--- src/rtl/adc_disp_pkg.sv ---
// Shared definitions for the ADC millivolt display path.
// Contents:
//   - Conversion widths and iteration counts.
//   - FSM state codes, kept as plain 2-bit constants.
//   - dabble_adjust(): the add-3 correction applied before each double-dabble shift.
package adc_disp_pkg;

  localparam int unsigned MUL_STEPS  = 8;
  localparam int unsigned BIN_W      = 14;
  localparam int unsigned PROD_W     = 22;
  localparam int unsigned BCD_DIGITS = 4;
  localparam int unsigned BCD_W      = 4 * BCD_DIGITS;

  typedef logic [1:0] state_t;

  localparam state_t StIdle  = 2'd0;
  localparam state_t StMul   = 2'd1;
  localparam state_t StRound = 2'd2;
  localparam state_t StBcd   = 2'd3;

  // Add 3 to every BCD digit that is 5 or more.
  // After the following shift, such a digit carries correctly into the next digit.
  function automatic logic [BCD_W-1:0] dabble_adjust(input logic [BCD_W-1:0] bcd);
    logic [BCD_W-1:0] res;
    res = bcd;
    for (int i = 0; i < BCD_DIGITS; i++) begin
      if (bcd[4*i +: 4] >= 4'd5) begin
        res[4*i +: 4] = bcd[4*i +: 4] + 4'd3;
      end
    end
    return res;
  endfunction

endpackage

--- src/rtl/bcd_double_dabble.sv ---
// Iterative binary-to-BCD converter (double dabble), one iteration per cycle.
// Timing: a start pulse loads the operand. The next BIN_W cycles each perform one
// add-3/shift step.
// Ports:
//   sysclk   - clock
//   reset    - synchronous active-high reset
//   start_i  - load bin_i and begin a conversion
//   bin_i    - 14-bit binary operand
//   bcd_o    - 4-digit BCD result, valid while done_o is high
//   done_o   - high during the final iteration cycle
// Output behaviour: bcd_o is the post-shift value of the current iteration. The parent can
// therefore capture the result on the same edge that completes the last step.
module bcd_double_dabble
  import adc_disp_pkg::*;
(
  input  logic              sysclk,
  input  logic              reset,
  input  logic              start_i,
  input  logic [BIN_W-1:0]  bin_i,
  output logic [BCD_W-1:0]  bcd_o,
  output logic              done_o
);

  logic [BIN_W-1:0] bin_q, bin_d;
  logic [BCD_W-1:0] bcd_q, bcd_d;
  logic [3:0]       cnt_q;
  logic             run_q;
  logic [BCD_W+BIN_W-1:0] shifted;

  always_comb begin
    shifted = {dabble_adjust(bcd_q), bin_q} << 1;
    bcd_d   = shifted[BCD_W+BIN_W-1:BIN_W];
    bin_d   = shifted[BIN_W-1:0];
  end

  assign done_o = run_q && (cnt_q == 4'(BIN_W - 1));
  assign bcd_o  = bcd_d;

  always_ff @(posedge sysclk) begin
    if (reset) begin
      bin_q <= '0;
      bcd_q <= '0;
      cnt_q <= '0;
      run_q <= 1'b0;
    end else if (start_i) begin
      bin_q <= bin_i;
      bcd_q <= '0;
      cnt_q <= '0;
      run_q <= 1'b1;
    end else if (run_q) begin
      bin_q <= bin_d;
      bcd_q <= bcd_d;
      cnt_q <= cnt_q + 4'd1;
      if (done_o) begin
        run_q <= 1'b0;
      end
    end
  end

endmodule

--- src/rtl/adc_mv_bcd.sv ---
// Converts 8-bit PCF8591 ADC codes into a 4-digit BCD millivolt value for the
// 7-segment driver.
// Conversion: mv = (code*VREF_MV + 128) >> 8.
//   - Scaling uses an 8-step shift-add multiplier.
//   - The rounding step is followed by a 14-step double dabble.
// Latency: 24 cycles from in_valid to out_valid.
// Pending buffer: one entry, holding the latest sample that arrived while busy.
// Optional feature: define ADC_AVG_EN to apply a 4-sample moving average to incoming samples.
// Ports:
//   sysclk    - 50 MHz clock
//   reset     - synchronous active-high reset
//   in_valid  - strobe, in_data holds a new ADC code
//   in_data   - ADC code 0..255
//   bcd_out   - {thousands, hundreds, tens, units}
//   out_valid - one-cycle pulse when bcd_out updates
//   busy      - conversion in progress
module adc_mv_bcd
  import adc_disp_pkg::*;
#(
  parameter int unsigned VREF_MV = 3300
) (
  input  logic        sysclk,
  input  logic        reset,
  input  logic        in_valid,
  input  logic [7:0]  in_data,
  output logic [15:0] bcd_out,
  output logic        out_valid,
  output logic        busy
);

  localparam logic [PROD_W-1:0] VrefExt = PROD_W'(VREF_MV);

  state_t            state_q, state_d;
  logic [7:0]        code_q, code_d;
  logic [PROD_W-1:0] mcand_q, mcand_d;
  logic [PROD_W-1:0] prod_q, prod_d;
  logic [2:0]        step_q, step_d;
  logic              pend_valid_q, pend_valid_d;
  logic [7:0]        pend_code_q, pend_code_d;
  logic [15:0]       bcd_out_q, bcd_out_d;
  logic              out_valid_q, out_valid_d;

  logic [7:0]        new_code;
  logic [BIN_W-1:0]  mv;
  logic [BCD_W-1:0]  dd_bcd;
  logic              dd_done;

`ifdef ADC_AVG_EN
  // The three previous samples are stored.
  // Together with in_data they form the 4-entry window.
  logic [7:0] hist0_q, hist1_q, hist2_q;
  logic       hist_init_q;
  logic [9:0] sum;

  always_comb begin
    if (hist_init_q) begin
      sum = {2'b00, in_data} + {2'b00, hist0_q} + {2'b00, hist1_q} + {2'b00, hist2_q};
    end else begin
      sum = {in_data, 2'b00};
    end
    new_code = 8'(sum >> 2);
  end

  always_ff @(posedge sysclk) begin
    if (reset) begin
      hist0_q     <= '0;
      hist1_q     <= '0;
      hist2_q     <= '0;
      hist_init_q <= 1'b0;
    end else if (in_valid) begin
      hist_init_q <= 1'b1;
      hist0_q     <= in_data;
      hist1_q     <= hist_init_q ? hist0_q : in_data;
      hist2_q     <= hist_init_q ? hist1_q : in_data;
    end
  end
`else
  assign new_code = in_data;
`endif

  // Rounding and the >>8 truncation happen in the single ROUND cycle.
  assign mv = BIN_W'((prod_q + PROD_W'(128)) >> 8);

  bcd_double_dabble u_dabble (
    .sysclk  (sysclk),
    .reset   (reset),
    .start_i (state_q == StRound),
    .bin_i   (mv),
    .bcd_o   (dd_bcd),
    .done_o  (dd_done)
  );

  always_comb begin
    state_d      = state_q;
    code_d       = code_q;
    mcand_d      = mcand_q;
    prod_d       = prod_q;
    step_d       = step_q;
    pend_valid_d = pend_valid_q;
    pend_code_d  = pend_code_q;
    bcd_out_d    = bcd_out_q;
    out_valid_d  = 1'b0;

    if (in_valid && (state_q != StIdle)) begin
      pend_valid_d = 1'b1;
      pend_code_d  = new_code;
    end

    unique case (state_q)
      StIdle: begin
        // A fresh sample takes priority.
        // Any pending sample is older, so it is discarded.
        if (in_valid || pend_valid_q) begin
          code_d       = in_valid ? new_code : pend_code_q;
          pend_valid_d = 1'b0;
          mcand_d      = VrefExt;
          prod_d       = '0;
          step_d       = '0;
          state_d      = StMul;
        end
      end
      StMul: begin
        if (code_q[0]) begin
          prod_d = prod_q + mcand_q;
        end
        mcand_d = mcand_q << 1;
        code_d  = code_q >> 1;
        step_d  = step_q + 3'd1;
        if (step_q == 3'(MUL_STEPS - 1)) begin
          state_d = StRound;
        end
      end
      StRound: state_d = StBcd;
      StBcd: begin
        if (dd_done) begin
          bcd_out_d   = dd_bcd;
          out_valid_d = 1'b1;
          state_d     = StIdle;
        end
      end
      default: state_d = StIdle;
    endcase
  end

  always_ff @(posedge sysclk) begin
    if (reset) begin
      state_q      <= StIdle;
      code_q       <= '0;
      mcand_q      <= '0;
      prod_q       <= '0;
      step_q       <= '0;
      pend_valid_q <= 1'b0;
      pend_code_q  <= '0;
      bcd_out_q    <= '0;
      out_valid_q  <= 1'b0;
    end else begin
      state_q      <= state_d;
      code_q       <= code_d;
      mcand_q      <= mcand_d;
      prod_q       <= prod_d;
      step_q       <= step_d;
      pend_valid_q <= pend_valid_d;
      pend_code_q  <= pend_code_d;
      bcd_out_q    <= bcd_out_d;
      out_valid_q  <= out_valid_d;
    end
  end

  assign bcd_out   = bcd_out_q;
  assign out_valid = out_valid_q;
  assign busy      = (state_q != StIdle);

endmodule

--- config.mk ---
export PLATFORM = asap7
export DESIGN_NAME = adc_mv_bcd
export DESIGN_NICKNAME = d
export VERILOG_FILES = /design/src/rtl/adc_disp_pkg.sv /design/src/rtl/bcd_double_dabble.sv /design/src/rtl/adc_mv_bcd.sv
export SDC_FILE = /design/constraint.sdc
export NUM_CORES = 1
export LEC_CHECK = 0
export BUFFER_PORTS_ARGS = -buffer_cell BUFx2_ASAP7_75t_R
export CORE_MARGIN = 3
export CORE_UTILIZATION = 30
export CORNER = TC
export CTS_BUF_LIST = BUFx8_ASAP7_75t_R
export DETAILED_ROUTE_END_ITERATION = 8
export HOLD_SLACK_MARGIN = 15.0
export SETUP_SLACK_MARGIN = 2.0
export SKIP_LAST_GASP = 1
export SLEW_MARGIN = 40
export SYNTH_ARGS = -nofsm -noshare
export SYNTH_HDL_FRONTEND = slang
export SYNTH_SLANG_ARGS = --single-unit
--- constraint.sdc ---
# times in ps, capacitances in fF
create_clock -name sysclk -period 880 [get_ports sysclk]
set_input_delay 88 -clock sysclk [delete_from_list [all_inputs] [get_ports sysclk]]
set_output_delay 88 -clock sysclk [all_outputs]
set_load 0.5 [all_outputs]
== Word-level counts from Yosys, hierarchy flattened ==
Index checks and enable logic that the tools add are counted.

* Flip-flop bits (word level): 118
* Input bits: 11
* Output and inout bits: 18
* Logic and storage cells: 75

* Add/sub/neg operators: 8
* Magnitude comparators: 4
* Equal/unequal tests: 9
* Multiplexer cells: 27
* Bitwise operators: 1
* Reductions and logical operators: 13

{| class="wikitable"
|+ Operators by type and width
! kind !! count
|-
| 22-bit case mux with 2 select lines || 2
|-
| 22-bit 2-to-1 mux || 3
|-
| 14-bit 2-to-1 mux || 2
|-
| 22-bit adder || 1
|-
| 22-bit by 8-bit adder with 22-bit output, second input constant || 1
|-
| 4-bit by 3-bit >= comparator with 1-bit output, second input constant || 4
|-
| 8-bit 2-to-1 mux || 2
|-
| 8-bit case mux with 2 select lines || 1
|-
| 4-bit by 2-bit adder with 4-bit output, second input constant || 3
|-
| 4-bit 2-to-1 mux || 3
|-
| 2-bit != test, second input constant || 4
|-
| 2-bit case mux with 4 select lines || 1
|-
| 1-bit 2-to-1 mux || 7
|-
| 2-bit 2-to-1 mux || 3
|-
| 3-bit 2-to-1 mux || 2
|-
| 3-bit case mux with 2 select lines || 1
|-
| 3-bit AND reduction || 2
|-
| 2-bit nonzero test || 3
|-
| 4-bit by 1-bit adder with 4-bit output, second input constant || 1
|-
| 2-bit equality test, second input constant || 2
|-
| 4-bit equality test, second input constant || 1
|-
| 2-bit AND reduction || 2
|-
| 2-bit OR reduction || 2
|-
| 3-bit by 1-bit adder with 3-bit output, second input constant || 1
|-
| other kinds (7) || 8
|}

== Logic depth before layout (Yosys ltp) ==
Gate-level depths: netlist of run 1.

* Depth after elaboration: 5
* Depth in mapped cells: 9
* Gate-level depth less buffers: 9

== Hierarchy ==
Synthesis of run 1 repeated with hierarchy kept, for this count alone.

* Cells, all modules: 851
* Area total of the unflattened synthesis: 105.618 µm²

{| class="wikitable"
|+ Modules (own cells, without submodules)
! module !! instances !! cells an instance !! area each (µm²) !! seq. area each (µm²)
|-
| adc_mv_bcd || 1 || 616 || 76.676 || 23.036
|-
| bcd_double_dabble || 1 || 235 || 28.941 || 10.206
|}

== Worst setup path after synthesis of run 1 ==
No wires, ideal clock.

* Path kind: reg2reg
* Start point: register mcand_q[2]
* End point: register prod_q[20]
* Library setup time: 5.7 ps
* Arrival time: 355.3 ps
* Data required time: 874.3 ps
* Slack: 519.0 ps
* Cell stages (with the launch flop): 10
* Buffers on the path: 0
* Period minus slack after synthesis: 361.0 ps
* Cell sequence: DFFHQNx1 > NOR2x1 > FAx1 > MAJx2 > OA211x2 > OR5x1 > AND2x2 > OA211x2 > OR3x1 > OA21x2

* Longest elaborated chain between the ends: 3

{| class="wikitable"
|+ RTL lines
! what !! RTL line !! source
|-
| start, declared || adc_mv_bcd.sv:35 || <nowiki>logic [PROD_W-1:0] mcand_q, mcand_d;</nowiki>
|-
| start signal, assigned || adc_mv_bcd.sv:159 || <nowiki>mcand_q <= mcand_d;</nowiki>
|-
| 22-bit adder || adc_mv_bcd.sv:124 || <nowiki>prod_d = prod_q + mcand_q;</nowiki>
|-
| 22-bit 2-to-1 mux || adc_mv_bcd.sv:123 || <nowiki>if (code_q[0]) begin</nowiki>
|-
| 22-bit case mux with 2 select lines || adc_mv_bcd.sv:109 || <nowiki>unique case (state_q)</nowiki>
|-
| end signal, assigned || adc_mv_bcd.sv:160 || <nowiki>prod_q <= prod_d;</nowiki>
|-
| end, declared || adc_mv_bcd.sv:36 || <nowiki>logic [PROD_W-1:0] prod_q, prod_d;</nowiki>
|}

Every way passes these cells. The select of a mux whose other input is x is not followed.
A chain may end at the register's enable or synchronous reset.

== Worst setup path after layout of run 1 ==
* Start point: register prod_q[7]
* End point: register u_dabble.bin_q[13]

* Longest elaborated chain between the ends: 2

{| class="wikitable"
|+ RTL lines
! what !! RTL line !! source
|-
| 22-bit by 8-bit adder with 22-bit output || adc_mv_bcd.sv:82 || <nowiki>assign mv = BIN_W'((prod_q + PROD_W'(128)) >> 8);</nowiki>
|-
| 14-bit 2-to-1 mux || bcd_double_dabble.sv:45 || <nowiki>end else if (start_i) begin</nowiki>
|-
| end signal, assigned || bcd_double_dabble.sv:46 || <nowiki>bin_q <= bin_i;</nowiki>
|-
| end signal, assigned || bcd_double_dabble.sv:51 || <nowiki>bin_q <= bin_d;</nowiki>
|-
| end, declared || bcd_double_dabble.sv:24 || <nowiki>logic [BIN_W-1:0] bin_q, bin_d;</nowiki>
|}

Every way passes these cells.

==> results.json, run 1 <==
{
  "finalHoldViolCount": 0,
  "initial_utilization_pct": 30.60,
  "power.leakage_nw": 106.5,
  "final-max-slew-violation-count": 0,
  "synth.top_cell.area_share_pct": 31.86,
  "crit_end_category": "flip-flop",
  "die_h_microns": 24.65,
  "placed_area_sq_um": 106.8,
  "cellPowerDensity_nw_per_um2": 3534,
  "critPathMostFrequentCell": "OR5x1",
  "netlist-cell-type-count": 39,
  "number_of_buffers_inserted_for_hold_repair_after_clock_tree_synthesis": 0,
  "io_buffer_count": 28,
  "synth.yosys.seq_area_share_pct": 31.86,
  "groute.usage.overall_pct": 3.983,
  "antenna_cells": 0,
  "flow.area_growth_from_synthesis_pct": 6.693,
  "floorplan.rows": 68,
  "yosys-top-cells-area": "DFFHQNx1, NAND2x1, OA211x2",
  "crit_family": "simple AND/OR/NAND/NOR gates",
  "die-area_sq_um": 607.6,
  "numCtsBuffers": 17,
  "worst-setup-path-type": "reg -> reg",
  "path_cells": "OR5x1 > OR3x1 > OR4x1 > OR5x1 > XNOR2x1 > OA21x2 > NOR2x2",
  "cp.arrival_ps": 456,
  "fin_tns_setup_ps": 0,
  "reg_clk_slew_reported_paths_ps": 16,
  "average_size_of_a_mapped_cell_sq_um": 0.1273,
  "wire_length_of_the_first_global_routing_pass_microns": 3220,
  "grt_max_degree": 43,
  "synth_nets": 832,
  "hpwlAfterDp_microns": 1470,
  "gp_congestion": 0.5300,
  "start_kind": "flip-flop",
  "maxClockFrequency_ghz": 2.455,
  "worst_margin_slew_ps": 177.0,
  "cts_tree": "done",
  "slew-limit-headroom_pct": 44.70,
  "clk_latency_ps": 62,
  "ys_ff_latch": 114,
  "critical_path_required_ps": 929,
  "postRouteWirelength_microns": 2025,
  "placeableCoreArea_sq_um": 341.1,
  "timing.critical_path.slowest_stage_cell": "DFFHQNx1",
  "final.period_utilization_pct": 46.29,
  "path_max_fanout": 12,
  "vias": 6970,
  "critical_path.max_stage_delay_ps": 93,
  "netlist_area_sq_um": 104.3,
  "dr_wl_m3_microns": 983,
  "cts_resized": 0,
  "grt_setup_unrepaired": "false",
  "max-clock-path-buffers": 2,
  "worst_ir_drop_vdd_mv": 1.086,
  "detail_route.drc_violations": 0,
  "final_antenna_net_count": 0,
  "wl_m4_microns": 103,
  "synth-async-reset-ratio_pct": 0,
  "status": "completed",
  "drt-initial-drc-count": 157,
  "ys_warn_count": 1,
  "cts.sink_count": 114,
  "design.final.nets": 824,
  "drt-pass1-iter-count": 4,
  "ys.flop_type": "DFFHQNx1",
  "cell_type_contributing_the_most_total_cell_area_after_synthesis": "DFFHQNx1",
  "worst-path-buf-inv": 0,
  "max-cap-violations": 0,
  "netlist_top_cells_count": "DFFHQNx1, NAND2x1, BUFx2",
  "cts_htree_levels": 4,
  "holdCritPathClass": "reg -> reg",
  "postCtsSetupBuffers": 0,
  "die_w_microns": 24.65,
  "finalInstanceArea_sq_um": 111.3,
  "final_layout_size_suffix_gt1_share_pct": 39.03,
  "min_period_ps": 407.3,
  "io_pins": 29,
  "cts_root_buf": "BUFx8",
  "final_setup_violation_count": 0,
  "route.layer.m2.wl_microns": 904,
  "vias_in_the_first_global_route": 6203,
  "yosys.cell_count.top_type": "DFFHQNx1",
  "route.detailed.wl_per_inst_microns": 2.107,
  "vias_per_cell": 7.253,
  "clock_skews_ps": 4.435,
  "grt.overflow.total": 0,
  "post_synth_inst_count": 820
}
-- per-layer routing --
layer	track usage (%)	vias to the layer above	share of wire, %
M7	0	-	0
M6	0	0	0
M5	0.9220	0	1.7
M4	0.8859	34	5.1
M3	7.754	234	49
M2	9.674	3883	45
M1	-	2819	-
-- area by class of cell --
| class | instances | area [sq um] |
|---|---|---|
| Fill cell | 1596 | 229.7 |
| Multi-Input combinational cell | 574 | 63.29 |
| Sequential cell | 114 | 33.24 |
| Tap cell | 136 | 3.966 |
| Timing Repair Buffer | 41 | 3.791 |
| Clock buffer | 18 | 3.149 |
| Inverter | 64 | 2.799 |
| Clock inverter | 14 | 1.094 |
-- logic make-up (layout without fill, tap and decap cells) --
kind of cell    count (synthesis)  count (layout)  synth area share [%]
flops                         114             114                 31.86
xor+xnor                       47              47                 7.252
simple gates                  267             267                 23.43
compound gates                245             245                 28.01
buf+inv                       132             137                 7.489
fa+ha+maj                      15              15                 1.956
-- state kept, by name (all words and copies together), names as in the netlist --
name            flops
code_q              8
u_dabble.bin_q     14
step_q              3
prod_q             20
u_dabble.bcd_q     16
mcand_q            20
u_dabble.run_q      1
pend_valid_q        1
pend_code_q         8
out_valid           1
bcd_out            16
state_q             2
u_dabble.cnt_q      4
-- layout by cell type (no fill, tap or decap), drive strengths merged --
cell	count
DFFHQN	114
NAND2	84
INV	78
BUF	59
OA211	54
OA21	49
AND2	43
AO21	43
NOR2	36
OR3	32
OR2	29
XNOR2	25
AOI21	22
XOR2	22
OAI21	20
OAI22	19
AND3	15
MAJ	14
AOI211	10
AO221	8
OA222	8
OR4	7
OR5	6
NOR3	6
AND4	5
OA31	3
NAND3	3
AO32	3
OA221	2
AO211	1
OA22	1
AOI221	1
AO22	1
AND5	1
FA	1
-- power by group --
group / internal (mW) / switching (mW)
clock: 0.0754 / 0.0673
combinational: 0.0328 / 0.0377
sequential: 0.169 / 0.0115
-- stage by stage --
stage / power [mW] / utilization [%] / worst slack (ps) / std cells / hold slack, ps
2_1_floorplan: 0.2471 / - / 519.0 / 820 / 56.38
3_3_place_gp: 0.2524 / 30.96 / 401.2 / 919 / 58.18
3_5_place_dp: 0.2554 / 31.31 / 400.2 / 928 / 58.32
4_1_cts: 0.3952 / 32.55 / 468.6 / 960 / 57.23
5_1_grt: 0.4054 / 32.64 / 461.0 / 961 / 55.05
6_report: 0.3935 / 32.64 / 472.7 / 961 / 58.42
-- final timing paths --
path	from	to	slack (ps)	cells past startpoint
setup reg to reg	prod_q[7]$_SDFFE_PP0P_	u_dabble.bin_q[13]$_SDFFE_PP0P_	473	7
setup / recovery	prod_q[7]$_SDFFE_PP0P_	u_dabble.bin_q[13]$_SDFFE_PP0P_	473	7
hold / removal	bcd_out[15]$_SDFFE_PP0P_	bcd_out[15]$_SDFFE_PP0P_	58	1
hold reg to reg	bcd_out[15]$_SDFFE_PP0P_	bcd_out[15]$_SDFFE_PP0P_	58	1
Note: power is estimated with default switching activity, not from simulation.
==> inputs of run 2 (changes only) <==
==> constraint.sdc (replaced) <==
# times in ps, capacitances in fF
create_clock -name sysclk -period 375 [get_ports sysclk]
set_input_delay 37.5 -clock sysclk [delete_from_list [all_inputs] [get_ports sysclk]]
set_output_delay 37.5 -clock sysclk [all_outputs]
set_load 0.5 [all_outputs]
==> run 2 against run 1 <==
  * Sequential share of layout area decreased by 0.75 points
  * Fmax increased by 12%
  * Routed wire length increased by 3.5%
  * Critical path type unchanged
  * Critical endpoint is now prod_q[20]$_SDFFE_PP0P_
  * Largest cell class unchanged
  * Largest power group unchanged
==> results.json, run 2 (synthesis results as in run 1) <==
{
  "status": "completed",
  "final-max-slew-violation-count": 0,
  "drt-pass1-iter-count": 3,
  "max-cap-violations": 0,
  "clock_skews_ps": 4.710,
  "gp_congestion": 0.5491,
  "initial_utilization_pct": 30.60,
  "slew-limit-headroom_pct": 55.66,
  "io_buffer_count": 28,
  "final.period_utilization_pct": 96.93,
  "min_period_ps": 363.5,
  "wire_length_of_the_first_global_routing_pass_microns": 3286,
  "numCtsBuffers": 17,
  "layout.area.seq_sq_um": 33.24,
  "antenna_cells": 0,
  "vias_per_cell": 7.228,
  "final_setup_violation_count": 0,
  "grt_util_m2_pct": 9.798,
  "power.leakage_nw": 111.0,
  "drt-initial-drc-count": 184,
  "finalHoldViolCount": 0,
  "floorplan.rows": 68,
  "finish.utilization_pct": 33.49,
  "reg_clk_slew_reported_paths_ps": 17,
  "final_antenna_net_count": 0,
  "place_inst": 952,
  "layout_common_cells": "DFFHQNx1, NAND2x1, INVx1",
  "largestRegisters": "mcand_q (20), prod_q (20)",
  "mostFrequentLayoutCell": "DFFHQNx1",
  "worst_r2r_startpoint": "prod_q[2]$_SDFFE_PP0P_",
  "start_kind": "flip-flop",
  "design.final.nets": 855,
  "cts_resized": 0,
  "placeableCoreArea_sq_um": 341.1,
  "maxClockFrequency_ghz": 2.751,
  "worst-setup-path-type": "reg -> reg",
  "max-clock-path-buffers": 2,
  "whs_endpoint": "pend_code_q[4]$_SDFFE_PP0P_",
  "io_pins": 29,
  "vias_in_the_first_global_route": 6394,
  "holdCritPathClass": "in -> reg",
  "cp.arrival_ps": 421,
  "die_h_microns": 24.65,
  "cts_tree": "done",
  "min_from": "in_data[4]",
  "worst_reg2reg_setup_slack_ps": 12,
  "min_delay_path_depth": 3,
  "cts.sink_count": 114,
  "hpwlAfterDp_microns": 1519,
  "ff2ff_path_depth": 9,
  "cts_root_buf": "BUFx8",
  "die_w_microns": 24.65,
  "groute.layer.m3.usage_pct": 8.004,
  "cts_htree_levels": 4,
  "worst_ir_drop_vdd_mv": 3.436,
  "crit_end_category": "flip-flop",
  "die-area_sq_um": 607.6,
  "route.detailed.wl_per_inst_microns": 2.115,
  "vias": 7163,
  "groute.usage.overall_pct": 4.088,
  "postRouteWirelength_microns": 2096,
  "final_layout_size_suffix_gt1_share_pct": 41.29,
  "clk_latency_ps": 63,
  "flow.area_growth_from_synthesis_pct": 9.460,
  "final.hold.worst_slack_ps": 23.87,
  "grt_max_degree": 42,
  "critical_path_required_ps": 432,
  "p_total_mw": 0.9457,
  "final_cells": 991,
  "capture_instance_of_the_worst_register_to_register_path": "prod_q[20]$_SDFFE_PP0P_",
  "detail_route.drc_violations": 0,
  "most_used_routing_layer": "M2",
  "path_max_fanout": 4,
  "multiInputGateArea_sq_um": 63.29,
  "filler_cells": 1580,
  "cellPowerDensity_nw_per_um2": 8280,
  "fin_tns_setup_ps": 0,
  "grt.overflow.total": 0,
  "grt_setup_unrepaired": "false",
  "use_m4_pct": 0.8985,
  "worst_margin_slew_ps": 141.9
}
-- run 2: area by class of cell --
cell class | count | share of cell area (%)
inverters | 64 | 2.451
clock inverters | 13 | 1.468
clock buffers | 18 | 2.757
well taps | 136 | 3.472
repair buffers | 72 | 5.336
flip-flops and latches | 114 | 29.10
multi-input cells | 574 | 55.41
-- run 2: worst max path at each step --
| stage | startpoint | endpoint | slack (ps) | depth (start not counted) |
|---|---|---|---|---|
| after floorplan | mcand_q[2]$_SDFFE_PP0P_ | prod_q[20]$_SDFFE_PP0P_ | 14 | 9 |
| after global placement | prod_q[3]$_SDFFE_PP0P_ | prod_q[20]$_SDFFE_PP0P_ | 20 | 9 |
| after detailed placement | prod_q[3]$_SDFFE_PP0P_ | prod_q[20]$_SDFFE_PP0P_ | 17 | 9 |
| after CTS | prod_q[3]$_SDFFE_PP0P_ | prod_q[20]$_SDFFE_PP0P_ | 12 | 9 |
| after global routing | mcand_q[2]$_SDFFE_PP0P_ | prod_q[20]$_SDFFE_PP0P_ | 4 | 9 |
| final | prod_q[2]$_SDFFE_PP0P_ | prod_q[20]$_SDFFE_PP0P_ | 12 | 9 |
-- run 2: stage by stage --
stage	area, sq um	setup WS, ps
final	114.2	11.51
after global routing	114.2	3.616
after CTS	114.2	11.78
after detailed placement	108.8	17.23
after global placement	108.3	19.87
after floorplan	104.3	14.04
-- run 2: power by group --
group | leakage [nW] | internal [mW] | switching (mW)
Combinational | 80.0 | 0.0806 | 0.0944
Clock | 5.84 | 0.182 | 0.170
Sequential | 25.2 | 0.395 | 0.0242
-- run 2: what timing repair did --
item	4_1_cts	5_1_grt
endpoints found under the hold margin	8	0
endpoints found under the setup margin	0	1
setup buffers	0	0
hold buffers	8	0
-- run 2: metal layers --
metal	wire length [microns]	share of wire (%)	vias up
M7	0	0	-
M6	0	0	0
M5	38	1.8	2
M4	120	5.7	33
M3	1035	49	244
M2	902	43	4004
M1	-	-	2880
-- run 2: worst max-delay path: stages, from the launching register on --
cell	delay [ps]
DFFHQNx1	56
NOR2x1	19
FAx1	28
MAJx2	38
OA211x2	39
OR5x1	58
AND2x2	33
OA211x2	34
OR3x1	27
OA21x2	24
==> inputs of run 3 (changes only) <==
--- a/config.mk
+++ b/config.mk
@@ -17,4 +17,6 @@
 export SLEW_MARGIN = 40
 export SYNTH_ARGS = -nofsm -noshare
 export SYNTH_HDL_FRONTEND = slang
+export SYNTH_HIERARCHICAL = 1
+export SYNTH_MINIMUM_KEEP_SIZE = 0
 export SYNTH_SLANG_ARGS = --single-unit
==> run 3 against run 2 <==
  * Combinational power shrank 62%
  * Fmax shrank 0.52%
  * Critical path depth is the same
  * Design area grew 0.29%
  * Synthesized area grew 1.2%
  * First-iteration DRC count shrank 43%
  * Final cell count grew 3.6%
  * Core utilization shrank 0.19 points
  * Count of clock-buffer cells in the layout is the same
  * Global-route usage shrank 0.11 points
  * Worst hold slack lost 7.1 ps
  * Critical endpoint is now u_dabble/bin_q[13]$_SDFFE_PP0P_
==> results.json, run 3 <==
{
  "placement_stage_worst_setup_slack_ps": -5.651,
  "netlist-cell-type-count": 40,
  "crit_end_category": "flip-flop",
  "groute.usage.overall_pct": 3.977,
  "slew-limit-headroom_pct": 54.21,
  "placed_area_sq_um": 109.1,
  "io_pins": 29,
  "placeableCoreArea_sq_um": 344.0,
  "cell_type_contributing_the_most_total_cell_area_after_synthesis": "DFFHQNx1",
  "final_antenna_net_count": 0,
  "p_total_mw": 0.7815,
  "worst-setup-path-type": "reg -> reg",
  "final_cells": 1027,
  "cp.arrival_ps": 415,
  "grt.overflow.total": 0,
  "worst_reg2reg_setup_slack_ps": 10,
  "critical_path_required_ps": 425,
  "detail_route.drc_violations": 0,
  "synth.top_cell.area_share_pct": 31.47,
  "max-cap-violations": 0,
  "die_h_microns": 24.76,
  "yosys.cell_count.top_type": "DFFHQNx1",
  "final_layout_size_suffix_gt1_share_pct": 37.93,
  "filler_cells": 1583,
  "wl_m4_microns": 138,
  "dr_wl_m3_microns": 962,
  "die-area_sq_um": 613.2,
  "clock_skews_ps": 4.153,
  "setup_slack_ps": 9.598,
  "design.final.nets": 890,
  "min_period_ps": 365.4,
  "ys.flop_type": "DFFHQNx1",
  "mostFrequentLayoutCell": "DFFHQNx1",
  "vias_in_the_first_global_route": 6586,
  "finalInstanceArea_sq_um": 114.6,
  "final.period_utilization_pct": 97.44,
  "critPathMostFrequentCell": "OR3x1",
  "finalHoldViolCount": 0,
  "synth_nets": 863,
  "grt_max_degree": 35,
  "holdCritPathClass": "in -> reg",
  "final-max-slew-violation-count": 0,
  "vias_per_cell": 7.166,
  "flow.area_growth_from_synthesis_pct": 8.462,
  "cts_root_buf": "BUFx8",
  "final_setup_violation_count": 0,
  "route.layer.m2.wl_microns": 900,
  "netlist_top_cells_count": "DFFHQNx1, NAND2x1, INVx1",
  "gp_congestion": 0.5313,
  "route.detailed.wl_per_inst_microns": 1.983,
  "worst_ir_drop_vdd_mv": 2.609,
  "synth-async-reset-ratio_pct": 0,
  "clk_latency_ps": 63,
  "drt-initial-drc-count": 105,
  "hpwlAfterDp_microns": 1443,
  "cts_htree_levels": 4,
  "cts.sink_count": 114,
  "average_size_of_a_mapped_cell_sq_um": 0.1241,
  "post_synth_inst_count": 851,
  "start_kind": "flip-flop",
  "cellPowerDensity_nw_per_um2": 6822,
  "io_buffer_count": 28,
  "initial_utilization_pct": 30.70,
  "die_w_microns": 24.76,
  "finish.utilization_pct": 33.30,
  "postRouteWirelength_microns": 2037,
  "antenna_cells": 0,
  "maxClockFrequency_ghz": 2.737,
  "layout_common_cells": "DFFHQNx1, NAND2x1, INVx1",
  "netlist_area_sq_um": 105.6,
  "cts_tree": "done",
  "status": "completed",
  "numCtsBuffers": 17,
  "reg_clk_slew_reported_paths_ps": 17,
  "power.leakage_nw": 115.5,
  "place_inst": 980,
  "yosys-top-cells-area": "DFFHQNx1, NAND2x1, OA211x2",
  "synth.yosys.seq_area_share_pct": 31.47,
  "ys_ff_latch": 114,
  "largestRegisters": "mcand_q (20), prod_q (20)",
  "max-clock-path-buffers": 2,
  "path_cells": "OR5x1 > OR3x1 > OR3x1 > OR2x2 > OR3x1 > OR3x1 > XOR2x2 > AND2x2 > OA21x2",
  "floorplan.rows": 68,
  "fin_tns_setup_ps": 0,
  "ys_warn_count": 33,
  "timing.critical_path.slowest_stage_cell": "OR5x1",
  "grt_setup_unrepaired": "true",
  "final.hold.worst_slack_ps": 16.72,
  "worst_margin_slew_ps": 146.5,
  "critical_path.max_stage_delay_ps": 56,
  "wire_length_of_the_first_global_routing_pass_microns": 3230,
  "vias": 7359,
  "path_max_fanout": 4,
  "drt-pass1-iter-count": 4
}
run 3: path summary, 6_finish.rpt:
path | to | cells past startpoint | from
worst max register to register | u_dabble/bin_q[13]$_SDFFE_PP0P_ | 9 | prod_q[10]$_SDFFE_PP0P_
worst min register to register | code_q[4]$_SDFFE_PP0P_ | 2 | code_q[5]$_SDFFE_PP0P_
worst min-delay path | out_valid$_SDFF_PP0_ | 2 | reset
worst max-delay path | u_dabble/bin_q[13]$_SDFFE_PP0P_ | 9 | prod_q[10]$_SDFFE_PP0P_
run 3: routing by layer:
metal | part of all wire (%) | vias to the layer above | GRT usage, %
M7 | 0 | - | 0
M6 | 0 | 0 | 0
M5 | 1.7 | 0 | 0.8167
M4 | 6.8 | 40 | 1.316
M3 | 47 | 276 | 7.566
M2 | 44 | 4060 | 9.561
M1 | - | 2983 | -
run 3: cell families (layout without fill, tap and decap cells):
family / Yosys count / count (layout) / share of synthesized area, %
AO/OA/AOI/OAI: 229 / 229 / 25.79
buffers and inverters: 162 / 202 / 9.539
AND/OR/NAND/NOR: 299 / 299 / 26.17
adder cells (fa/ha/maj): 7 / 7 / 0.9387
flip-flops: 114 / 114 / 31.47
XOR/XNOR: 40 / 40 / 6.088
run 3: report_power, final:
| group | internal [mW] | total (mW) | switching, mW |
|---|---|---|---|
| Combinational | 0.0281 | 0.0671 | 0.0390 |
| Clock | 0.177 | 0.337 | 0.160 |
| Sequential | 0.370 | 0.377 | 0.00736 |
| Total | 0.575 | 0.782 | 0.207 |
run 3: timing repair:
action                     in CTS  in global routing
hold endpoints to repair        8                  0
hold buffers                    8                  0
gates resized for setup         0                  1
setup endpoints to repair       1                  3
setup buffers                   1                  6
pin swaps                       1                  6
run 3: final cells by class:
type,count,area (sq um),area share [%]
multi-input combinational,575,62.31,54.40
tap,136,3.966,3.462
clock inverter,14,1.094,0.9546
sequential,114,33.26,29.03
inverter,88,3.893,3.398
clock buffer,18,3.149,2.749
timing repair buffer,82,6.882,6.007
run 3: worst max-delay path: cells and delay by family, from the launching register on:
| family | cells | cell delay, ps |
|---|---|---|
| AND/OR/NAND/NOR | 7 | 246 |
| flip-flops | 1 | 53 |
| XOR/XNOR | 1 | 33 |
| AO/OA/AOI/OAI | 1 | 20 |
